--- src/rtl/m_ttime_ctrl_if.sv ---
// CSR-side read/write bus of the ttime controller.
// master = CSR mux, slave = m_ttime_ctrl.
interface m_ttime_ctrl_if;
    logic        rd_req;
    logic        rd_sel;
    logic [31:0] rd_data;
    logic        rd_ack;
    logic        wr_req;
    logic [1:0]  wr_sel;
    logic [31:0] wr_data;

    modport master (
        output rd_req, rd_sel, wr_req, wr_sel, wr_data,
        input  rd_data, rd_ack
    );

    modport slave (
        input  rd_req, rd_sel, wr_req, wr_sel, wr_data,
        output rd_data, rd_ack
    );
endinterface

--- src/rtl/m_ttime_ctrl.sv ---
// 64-bit ttime accumulator with deferred carry, tear-free
// CSR reads and a timer compare raising mtip.
module m_ttime_ctrl #(
    parameter bit NO_CYCLECNT = 1'b0,
    parameter bit CMP_EN      = 1'b1
) (
    input  logic                 clk,
    input  logic                 rst,
    input  logic                 corerunning,
    input  logic                 instr_done,
    input  logic [5:0]           icnt,
    m_ttime_ctrl_if.slave        bus,
    output logic                 mtip,
    output logic                 busy
);

    typedef enum logic [1:0] {
        IDLE = 2'd0,
        RESP = 2'd1,
        WAIT = 2'd2
    } state_t;

    state_t      state;
    logic [31:0] ttime_lo;
    logic [31:0] ttime_hi;
    logic [63:0] cmp;
    logic [31:0] shadow_hi;
    logic        shadow_vld;
    logic        cy_pend;

    logic        acc;
    logic [5:0]  inc;
    logic [32:0] sum;
    logic        new_cy;
    logic [31:0] lo_rd;
    logic [31:0] hi_src;
    logic        wr_lo;
    logic        wr_hi;
    logic        wr_clo;
    logic        wr_chi;
    logic        rd_go;
    logic        hi_take;

    assign busy = cy_pend;

    // Increment, write decode and read-path helper values.
    always_comb begin
        acc     = instr_done & corerunning;
        inc     = NO_CYCLECNT ? 6'd1 : icnt;
        sum     = {1'b0, ttime_lo} + {27'b0, inc};
        new_cy  = acc & sum[32];
        lo_rd   = acc ? sum[31:0] : ttime_lo;
        hi_src  = shadow_vld ? shadow_hi : ttime_hi;
        wr_lo   = bus.wr_req & (bus.wr_sel == 2'b00);
        wr_hi   = bus.wr_req & (bus.wr_sel == 2'b01);
        wr_clo  = bus.wr_req & (bus.wr_sel == 2'b10) & CMP_EN;
        wr_chi  = bus.wr_req & (bus.wr_sel == 2'b11) & CMP_EN;
        rd_go   = (state == IDLE) & bus.rd_req;
        hi_take = (rd_go & bus.rd_sel & ~cy_pend)
                | ((state == WAIT) & ~cy_pend);
    end

    // Counter words, deferred carry, compare register and mtip.
    always_ff @(posedge clk) begin
        if (rst) begin
            ttime_lo <= 32'd0;
            ttime_hi <= 32'd0;
            cmp      <= '1;
            cy_pend  <= 1'b0;
            mtip     <= 1'b0;
        end else begin
            if (wr_lo)
                ttime_lo <= bus.wr_data;
            else if (acc)
                ttime_lo <= sum[31:0];

            if (wr_hi)
                ttime_hi <= bus.wr_data;
            else if (cy_pend)
                ttime_hi <= ttime_hi + 32'd1;

            if (wr_hi)
                cy_pend <= 1'b0;
            else
                cy_pend <= new_cy & ~wr_lo;

            if (wr_clo)
                cmp[31:0] <= bus.wr_data;
            if (wr_chi)
                cmp[63:32] <= bus.wr_data;

            // a half-propagated value must not toggle mtip
            if (!cy_pend)
                mtip <= CMP_EN && ({ttime_hi, ttime_lo} >= cmp);
        end
    end

    // Read FSM with high-word shadow for tear-free 64-bit reads.
    always_ff @(posedge clk) begin
        if (rst) begin
            state      <= IDLE;
            bus.rd_ack  <= 1'b0;
            bus.rd_data <= 32'd0;
            shadow_hi  <= 32'd0;
            shadow_vld <= 1'b0;
        end else begin
            unique case (state)
                IDLE: begin
                    bus.rd_ack <= 1'b0;
                    if (bus.rd_req) begin
                        if (bus.rd_sel & cy_pend) begin
                            state <= WAIT;
                        end else begin
                            bus.rd_ack  <= 1'b1;
                            bus.rd_data <= bus.rd_sel ? hi_src : lo_rd;
                            state      <= RESP;
                        end
                    end
                end
                WAIT: begin
                    if (!cy_pend) begin
                        bus.rd_ack  <= 1'b1;
                        bus.rd_data <= hi_src;
                        state      <= RESP;
                    end
                end
                RESP: begin
                    bus.rd_ack <= 1'b0;
                    state     <= IDLE;
                end
                default: begin
                    bus.rd_ack <= 1'b0;
                    state     <= IDLE;
                end
            endcase

            if (rd_go & ~bus.rd_sel)
                shadow_hi <= ttime_hi
                           + {31'b0, cy_pend | new_cy};

            if (bus.wr_req)
                shadow_vld <= 1'b0;
            else if (rd_go & ~bus.rd_sel)
                shadow_vld <= 1'b1;
            else if (hi_take)
                shadow_vld <= 1'b0;
        end
    end

endmodule

--- src/flat_wrapper.sv ---
// flat-port wrapper written by rule: the top's interface ports become plain ports
module m_ttime_ctrl_flat 
#(
    parameter bit NO_CYCLECNT = 1'b0,
    parameter bit CMP_EN      = 1'b1
)
  (clk, rst, corerunning, instr_done, icnt, mtip, busy, bus_rd_req, bus_rd_sel, bus_wr_req, bus_wr_sel, bus_wr_data, bus_rd_data, bus_rd_ack);
  m_ttime_ctrl_if bus_i ();
  input  logic clk;
  input  logic rst;
  input  logic corerunning;
  input  logic instr_done;
  input  logic [5:0] icnt;
  output logic mtip;
  output logic busy;
  input wire logic [$bits(bus_i.rd_req)-1:0] bus_rd_req;
  input wire logic [$bits(bus_i.rd_sel)-1:0] bus_rd_sel;
  input wire logic [$bits(bus_i.wr_req)-1:0] bus_wr_req;
  input wire logic [$bits(bus_i.wr_sel)-1:0] bus_wr_sel;
  input wire logic [$bits(bus_i.wr_data)-1:0] bus_wr_data;
  output wire logic [$bits(bus_i.rd_data)-1:0] bus_rd_data;
  output wire logic [$bits(bus_i.rd_ack)-1:0] bus_rd_ack;
  assign bus_i.rd_req = bus_rd_req;
  assign bus_i.rd_sel = bus_rd_sel;
  assign bus_i.wr_req = bus_wr_req;
  assign bus_i.wr_sel = bus_wr_sel;
  assign bus_i.wr_data = bus_wr_data;
  assign bus_rd_data = bus_i.rd_data;
  assign bus_rd_ack = bus_i.rd_ack;
  m_ttime_ctrl #(.NO_CYCLECNT(NO_CYCLECNT), .CMP_EN(CMP_EN)) u_core (.clk(clk), .rst(rst), .corerunning(corerunning), .instr_done(instr_done), .icnt(icnt), .bus(bus_i), .mtip(mtip), .busy(busy));
endmodule
--- config.mk ---
export PLATFORM = ihp-sg13g2
export DESIGN_NAME = m_ttime_ctrl_flat
export DESIGN_NICKNAME = d
export VERILOG_FILES = /design/src/rtl/m_ttime_ctrl_if.sv /design/src/rtl/m_ttime_ctrl.sv /design/src/flat_wrapper.sv
export SDC_FILE = /design/constraint.sdc
export NUM_CORES = 1
export LEC_CHECK = 0
export BUFFER_PORTS_ARGS = -buffer_cell sg13g2_buf_2
export CAP_MARGIN = 10
export CORE_MARGIN = 20
export CORE_UTILIZATION = 62
export DETAILED_ROUTE_END_ITERATION = 8
export PLACE_DENSITY = 0.83
export SLEW_MARGIN = 0
export SYNTH_ARGS = -nofsm -noshare
export SYNTH_HDL_FRONTEND = slang
export SYNTH_SLANG_ARGS = --single-unit
--- constraint.sdc ---
create_clock -name clk -period 2.41 [get_ports clk]
set_input_delay 0.482 -clock clk [delete_from_list [all_inputs] [get_ports clk]]
set_output_delay 0.482 -clock clk [all_outputs]
set_load 0.1 [all_outputs]
[Word-level counts from Yosys, hierarchy flattened]
Index checks and enable logic that the tools add are counted.
Storage, ports and cells
  register bits: 198
  input port bits: 47
  output and inout port bits: 35
  word-level logic and storage cells: 69
Operators by class
  $add $sub $neg: 3
  order comparisons: 1
  equality and inequality tests: 7
  multiplexer cells: 20
  bitwise logic cells: 18
  reduce and logical (&&, ||, !) cells: 9
Operator list (count)
  $mux 32: 9
  $ge 64x64->1: 1
  $pmux 32 s2: 1
  $add 32x6->33: 1
  $add 32x1->32: 1
  $add 32x1->32 const B: 1
  $and 1x1->1: 13
  $eq 2x2->1 const B: 3
  $mux 2: 3
  $ne 2x2->1 const B: 3
  $reduce_bool 2->1: 3
  $mux 1: 5
  $logic_not 2->1: 2
  $pmux 2 s2: 1
  $reduce_and 4->1: 1
  $reduce_or 2->1: 2
  $not 1->1: 3
  $eq 2x1->1 const B: 1
  $or 1x1->1: 2
  $pmux 1 s2: 1
  $reduce_and 2->1: 1

[Longest topological paths before layout]
Gate-level depths: netlist of the first run.
  word-level depth: 7
  mapped depth: 12
  depth with buffers taken out: 7

[Worst setup path before layout of the first run]
Ideal clock, no wire load.
  path kind: input to register
  from: input port icnt[2]
  to: register u_core.bus.rd_data[17] (netlist name)
  setup time: 0.139 ns
  arrival time: 1.684 ns
  data required time: 2.271 ns
  setup slack: 0.587 ns
  stages on the path: 11
  buffers on the path: 4
  path through: buf_4 > a21o_1 > a221oi_1 > buf_4 > o21ai_1 > buf_4 > and4_1 > buf_4 > nand4_1 > xor2_1 > a221oi_1
Between the ends
  word-level cells in the longest chain between the ends: 6
Ends and longest elaborated chain
  start: declaration: line flat_wrapper.sv:13  | input logic [5:0] icnt;
  $add 32x6->33: line m_ttime_ctrl.sv:50  | sum = {1'b0, ttime_lo} + {27'b0, inc};
  $mux 32: line m_ttime_ctrl.sv:52  | lo_rd = acc ? sum[31:0] : ttime_lo;
  $mux 32: line m_ttime_ctrl.sv:115  | bus.rd_data <= bus.rd_sel ? hi_src : lo_rd;
  $mux 32: line m_ttime_ctrl.sv:111  | if (bus.rd_sel & cy_pend) begin
  $mux 32: line m_ttime_ctrl.sv:110  | if (bus.rd_req) begin
  $pmux 32 s2: line m_ttime_ctrl.sv:107  | unique case (state)
Every way passes these cells. The select of a mux whose other input is x is not followed.
A chain may end at the register's enable or synchronous reset.

[Final worst setup path of the first run]
  from: register u_core.ttime_hi[2]
  to: register u_core.shadow_hi[17]
Between the ends
  word-level cells in the longest chain between the ends: 1
Ends and longest elaborated chain
  start: declaration: line m_ttime_ctrl.sv:25  | logic [31:0] ttime_hi;
  start signal: assignment: line m_ttime_ctrl.sv:78  | ttime_hi <= bus.wr_data;
  start signal: assignment: line m_ttime_ctrl.sv:80  | ttime_hi <= ttime_hi + 32'd1;
  $add 32x1->32: line m_ttime_ctrl.sv:139  | + {31'b0, cy_pend | new_cy};
  end signal: assignment: line m_ttime_ctrl.sv:138  | shadow_hi <= ttime_hi
  end: declaration: line m_ttime_ctrl.sv:27  | logic [31:0] shadow_hi;
Every way passes these cells.

==> impl_results.md, run 1 <==
* Status: finished, violations left
* Failing checks: max-fanout violations
* Rel. slew slack at 0.816
* RSZ-0062 raised after global routing: no
* Hold_buf cts at 0
* First DRT Iteration DRCs at 968
* Top cell type's share of synthesized area at 0.419
* Routed len/inst at 27.9 µm
* Critical Path AT at 2.30 ns
* Most frequent cells in the layout: dfrbpq_1 (198), tiehi (198), o21ai_1 (191)
* Synth Instances at 1605
* Vias per cell at 6.37
* Final max-slew violation count at 0
* Io pins at 82
* Slew @ Worst Pin at 0.462 ns
* Buffer depth of the longest clock path at 3
* Die ar. at 54400 µm²
* Dpl ws at 0.179 ns
* Residual DRC count at 0
* # rows at 50
* Synth area leaders: dfrbpq_1 (42%), o21ai_1 (7.5%), nor2_1 (5.5%)
* Crit-path max FO at 8
* PwrDens at 314 nW/µm²
* Clock slew at reported path FFs at 0.03 ns
* Post-CTS setup buffer count at 0
* Synth area leader: dfrbpq_1
* # Taps at 0
* Final setup margin at 0.360 ns
* Static Leakage at 775 nW
* Area grow syn2layout at 14.3%
* Max-cap violations at 0
* Post-synthesis sequential area ratio at 0.419
* Required @ worst endpoint at 2.66 ns
* Antenna violations before repair at 0
* Setup Total Neg Slack at 0 ns
* Synth Register Bits at 198
* Maximum vdd drop at 5.59 mV
* Fraction of layout cells with a size suffix above 1 at 0.0808
* Root Driver: buf_8
* Antenna Violating Nets Remaining at 0
* DRT Wirelength at 54.2 mm
* Diodes inserted at 0
* Post-synth cell types at 38
* Crit path launch type: flop
* Detailed Place HPWL at 42.5 mm
* CORE AREA at 36500 µm²
* Number of clock buffers inserted by TritonCTS at 49
* Detailed Routing Iterations Pass 1 at 5
* Avg Inst Size Synth at 14.4 µm²
* Synth warn at 1
* Final period utilization at 0.851
* Layout net count at 1985
* CP endpoint kind: flop
* Max-fanout violation count at 1
* Via count at 12372
* Pin count of the biggest net entering global routing at 17
* Cells along the critical path: and3_1 > nand3_1 > nor4_1 > nand3_1 > buf_1 > buf_1 > a21oi_1 > nor3_1 > nor3_1
* Clock sinks at 198
* TritonCTS clock tree: done
* CP peak stage delay at 0.38 ns
* Crit path kind: flop to flop
* Final Hold Viols at 0
* Final setup violation count at 0
* GPL Wtd Cong at 0.494
* Tot GR Track Use at 0.131
* Post-layout minimum cycle time at 2.05 ns
* CTS resizes at 0
* Total grt overflow at 0
* Cell Area, Synth at 23200 µm²
* Fin Clk Skew at 0.0271 ns
* Initial Utilization at 0.636
* F_max at 488 MHz
* CP Buf/Inv Count at 2
* Worst-Skew Late Latency at 0.39 ns
* Die Y at 233 µm
* Final Power at 8.31 mW
* Die X at 233 µm
* HP Class: input port to flop
* Vias in the first global route at 11923
* Fin util at 0.726
* Buffers on Ports at 81
* CP max stage cell: nand3_1
* First-pass GRT wire length at 83.0 mm
* # H-tree levels at 5
* CP top delay family: simple AND/OR/NAND/NOR gates
per-layer routing:
metal   wire [µm]  global-route usage  up-vias
Metal3      24800               0.216      624
Metal1          -                   -     6096
Metal4       3780             0.00658        9
Metal5         98                   0        -
Metal2      25500               0.311     5643
through the flow:
step                      instances  instance area [µm²]  hold WS [ns]
after floorplan                1802                24600         0.239
after global placement         1887                24900         0.275
after detailed placement       1887                24900         0.280
after CTS                      1942                26500         0.240
after global routing           1942                26500         0.265
final                          1942                26500         0.261
where the power goes:
group	internal, mW	switching, mW	total [mW]
clock network	1.98	1.04	3.02
registers	4.49	0.0964	4.59
logic	0.229	0.471	0.701
total	6.70	1.61	8.31
kinds of logic (layout without fill, tap and decap cells):
| kind of cell | after synthesis | count (layout) | synth area share |
|---|---|---|---|
| mux | 19 | 19 | 0.0149 |
| buf+inv | 199 | 339 | 0.0788 |
| xor+xnor | 89 | 89 | 0.0557 |
| compound gates | 340 | 340 | 0.142 |
| other cells | 1 | 198 | 0.000313 |
| simple gates | 759 | 759 | 0.290 |
| flops | 198 | 198 | 0.419 |
Yosys cell counts (all sizes together):
master,n
a21o,8
nor2b,95
and4,18
or4,2
nor2,176
and3,15
nor3,74
xnor2,48
xor2,41
or3,12
inv,39
a21oi,109
nand4,32
a22oi,12
nor4,32
mux2,19
o21ai,191
buf,160
nand2b,49
and2,34
dfrbpq,198
nand3,79
a221oi,20
nand2,123
nand3b,12
tiehi,1
or2,6
path summary, 6_finish.rpt:
path	start	endpoint	slack [ns]	cells after the start
min reg2reg	u_core.bus.rd_data[26]	u_core.bus.rd_data[26]	0.29	2
max reg2reg	u_core.ttime_hi[2]	u_core.shadow_hi[17]	0.36	9
min	bus_wr_req	u_core.shadow_vld	0.26	2
max	u_core.ttime_hi[2]	u_core.shadow_hi[17]	0.36	9
state kept, by name, indices dropped and copies added, names as in the netlist, 2 cells and up:
| name | flops |
|---|---|
| u_core.ttime_lo | 32 |
| u_core.ttime_hi | 32 |
| u_core.state | 2 |
| u_core.bus.rd_data | 32 |
| u_core.cmp | 64 |
| u_core.shadow_hi | 32 |
cell type report:
cell class,count,area (µm²)
Multi-Input combinational cell,1207,11600
Timing Repair Buffer,245,1950
Tie cell,198,1440
Clock inverter,6,32.7
Inverter,39,214
Sequential cell,198,9700
Clock buffer,49,1500
Fill cell,1703,9980
No activity file was read; power rests on OpenSTA's default activity.
==> inputs of run 2 (changes only) <==
--- a/config.mk
+++ b/config.mk
@@ -8,9 +8,9 @@
 export BUFFER_PORTS_ARGS = -buffer_cell sg13g2_buf_2
 export CAP_MARGIN = 10
 export CORE_MARGIN = 20
-export CORE_UTILIZATION = 62
+export CORE_UTILIZATION = 51
 export DETAILED_ROUTE_END_ITERATION = 8
-export PLACE_DENSITY = 0.83
+export PLACE_DENSITY = 0.7
 export SLEW_MARGIN = 0
 export SYNTH_ARGS = -nofsm -noshare
 export SYNTH_HDL_FRONTEND = slang
==> run 2 against run 1 <==
The flow still finishes with violations (max-fanout violations). Global-route usage is 1.8 points lower. Routed wire length rose by 1.3%. Final cell count about the same. Count of clock-buffer cells in the layout did not move. Critical path depth fell by 1. Sequential power hardly changed. Highest routed layer unchanged.
==> impl_results.md, run 2 (synthesized netlist as in run 1, its figures left out) <==
* Detailed Routing Iterations Pass 1 at 4
* Post-CTS setup buffer count at 0
* Hold_buf cts at 0
* Cells along the critical path: and3_1 > nand3_1 > nor4_1 > nand3_1 > buf_2 > a21oi_1 > mux2_1 > o21ai_1
* Final max-slew violation count at 0
* CP top delay family: simple AND/OR/NAND/NOR gates
* Die X at 253 µm
* Layout net count at 1984
* Hold depth at 2
* Metal3 Wirelength at 26.1 mm
* Most flops, register: u_core.cmp
* First-pass GRT wire length at 83.8 mm
* CP peak stage delay at 0.38 ns
* Tot GR Track Use at 0.113
* TritonCTS clock tree: done
* Vias in the first global route at 11873
* Critical Path Source: u_core.ttime_hi[2]
* Crit path kind: flop to flop
* Stages on worst setup path at 8
* First DRT Iteration DRCs at 731
* Metal2 WL at 26.4 mm
* HP Class: input port to flop
* Diodes inserted at 0
* Clock slew at reported path FFs at 0.03 ns
* RSZ-0062 raised after global routing: no
* Rel. slew slack at 0.780
* Antenna violations before repair at 0
* CTS resizes at 0
* Die ar. at 64100 µm²
* Vias per cell at 6.19
* Setup Total Neg Slack at 0 ns
* Fraction of layout cells with a size suffix above 1 at 0.0835
* Final setup violation count at 0
* Crit path launch type: flop
* Most used cell, CP: nand3_1
* Dpl ws at 0.334 ns
* # H-tree levels at 5
* Failing checks: max-fanout violations
* Most frequent cells in the layout: dfrbpq_1 (198), tiehi (198), o21ai_1 (191)
* # Taps at 0
* Net Sw Power at 1.62 mW
* Number of clock buffers inserted by TritonCTS at 49
* Routed len/inst at 28.3 µm
* Clock sinks at 198
* Reg2reg start: u_core.ttime_hi[2]
* Fin util at 0.599
* PwrDens at 314 nW/µm²
* Detailed Place HPWL at 44.0 mm
* Via count at 12018
* Post-layout minimum cycle time at 1.94 ns
* Comb pwr share at 0.084
* Pint at 6.70 mW
* Reg power frac at 0.551
* CP max stage cell: nand3_1
* Pin count of the biggest net entering global routing at 17
* Wire length on Metal4 at 2.40 mm
* Static Leakage at 1230 nW
* F_max at 514 MHz
* Sw Share at 0.195
* Max reg flops at 64
* Worst Hold Launch: bus_wr_req
* Status: finished, violations left
* CORE AREA at 44200 µm²
* Crit-path max FO at 8
* Slew @ Worst Pin at 0.552 ns
* Worst-Skew Late Latency at 0.38 ns
* Area grow syn2layout at 14.3%
* Final Hold Viols at 0
* Antenna Violating Nets Remaining at 0
* Critical Path AT at 2.18 ns
* Die Y at 253 µm
* Required @ worst endpoint at 2.65 ns
* CP Buf/Inv Count at 1
* # rows at 55
* Residual DRC count at 0
* Io pins at 82
* Fin Clk Skew at 0.0105 ns
* Maximum vdd drop at 8.97 mV
* Clock power frac at 0.365
* Buffers on Ports at 81
* Buffer depth of the longest clock path at 3
* CP endpoint kind: flop
* Max-cap violations at 0
* Total grt overflow at 0
* Final period utilization at 0.807
* Max-fanout violation count at 1
* DRT Wirelength at 54.9 mm
* Initial Utilization at 0.524
* Worst R2R Path Depth at 8
* Final setup margin at 0.465 ns
* GPL Wtd Cong at 0.519
* Root Driver: buf_8
[run 2: changes by cell type in the layout (fill, tap and decap cells not counted)]
cell,before,now
buf_1,152,146
buf_2,92,97
[run 2: metrics by stage]
step,std cells,power (mW),hold WS (ns),area [µm²]
after floorplan,1802,5.10,0.239,24600
after global placement,1886,5.29,0.276,24900
after detailed placement,1886,5.30,0.282,24900
after CTS,1941,8.32,0.240,26500
after global routing,1941,8.56,0.236,26500
final,1941,8.32,0.259,26500
[run 2: cell type report]
class,instances,area [µm²]
tie,198,1440
sequential,198,9700
timing repair buffer,244,1950
clock inverter,6,32.7
inverter,39,214
fill,2432,17700
clock buffer,49,1500
multi-input combinational,1207,11600
[run 2: power by group through the flow]
stage	combinational (mW)	sequential [mW]	clock (mW)
finish	0.699	4.58	3.04
floorplan	0.472	4.63	0
detailed placement	0.682	4.62	0
CTS	0.686	4.58	3.05
global placement	0.669	4.62	0
global route	0.768	4.60	3.19
[run 2: final timing paths]
check	slack, ns	endpoint
worst min-delay path	0.26	u_core.shadow_vld
worst max register to register	0.47	u_core.shadow_hi[19]
worst max-delay path	0.47	u_core.shadow_hi[19]
worst min register to register	0.28	u_core.bus.rd_data[6]
[run 2: per-layer routing]
layer	part of all wire	global-route usage	vias up
Metal1	-	-	6106
Metal2	0.48	0.262	5529
Metal3	0.47	0.192	379
Metal4	0.044	0.00297	4
Metal5	0.00073	0	-
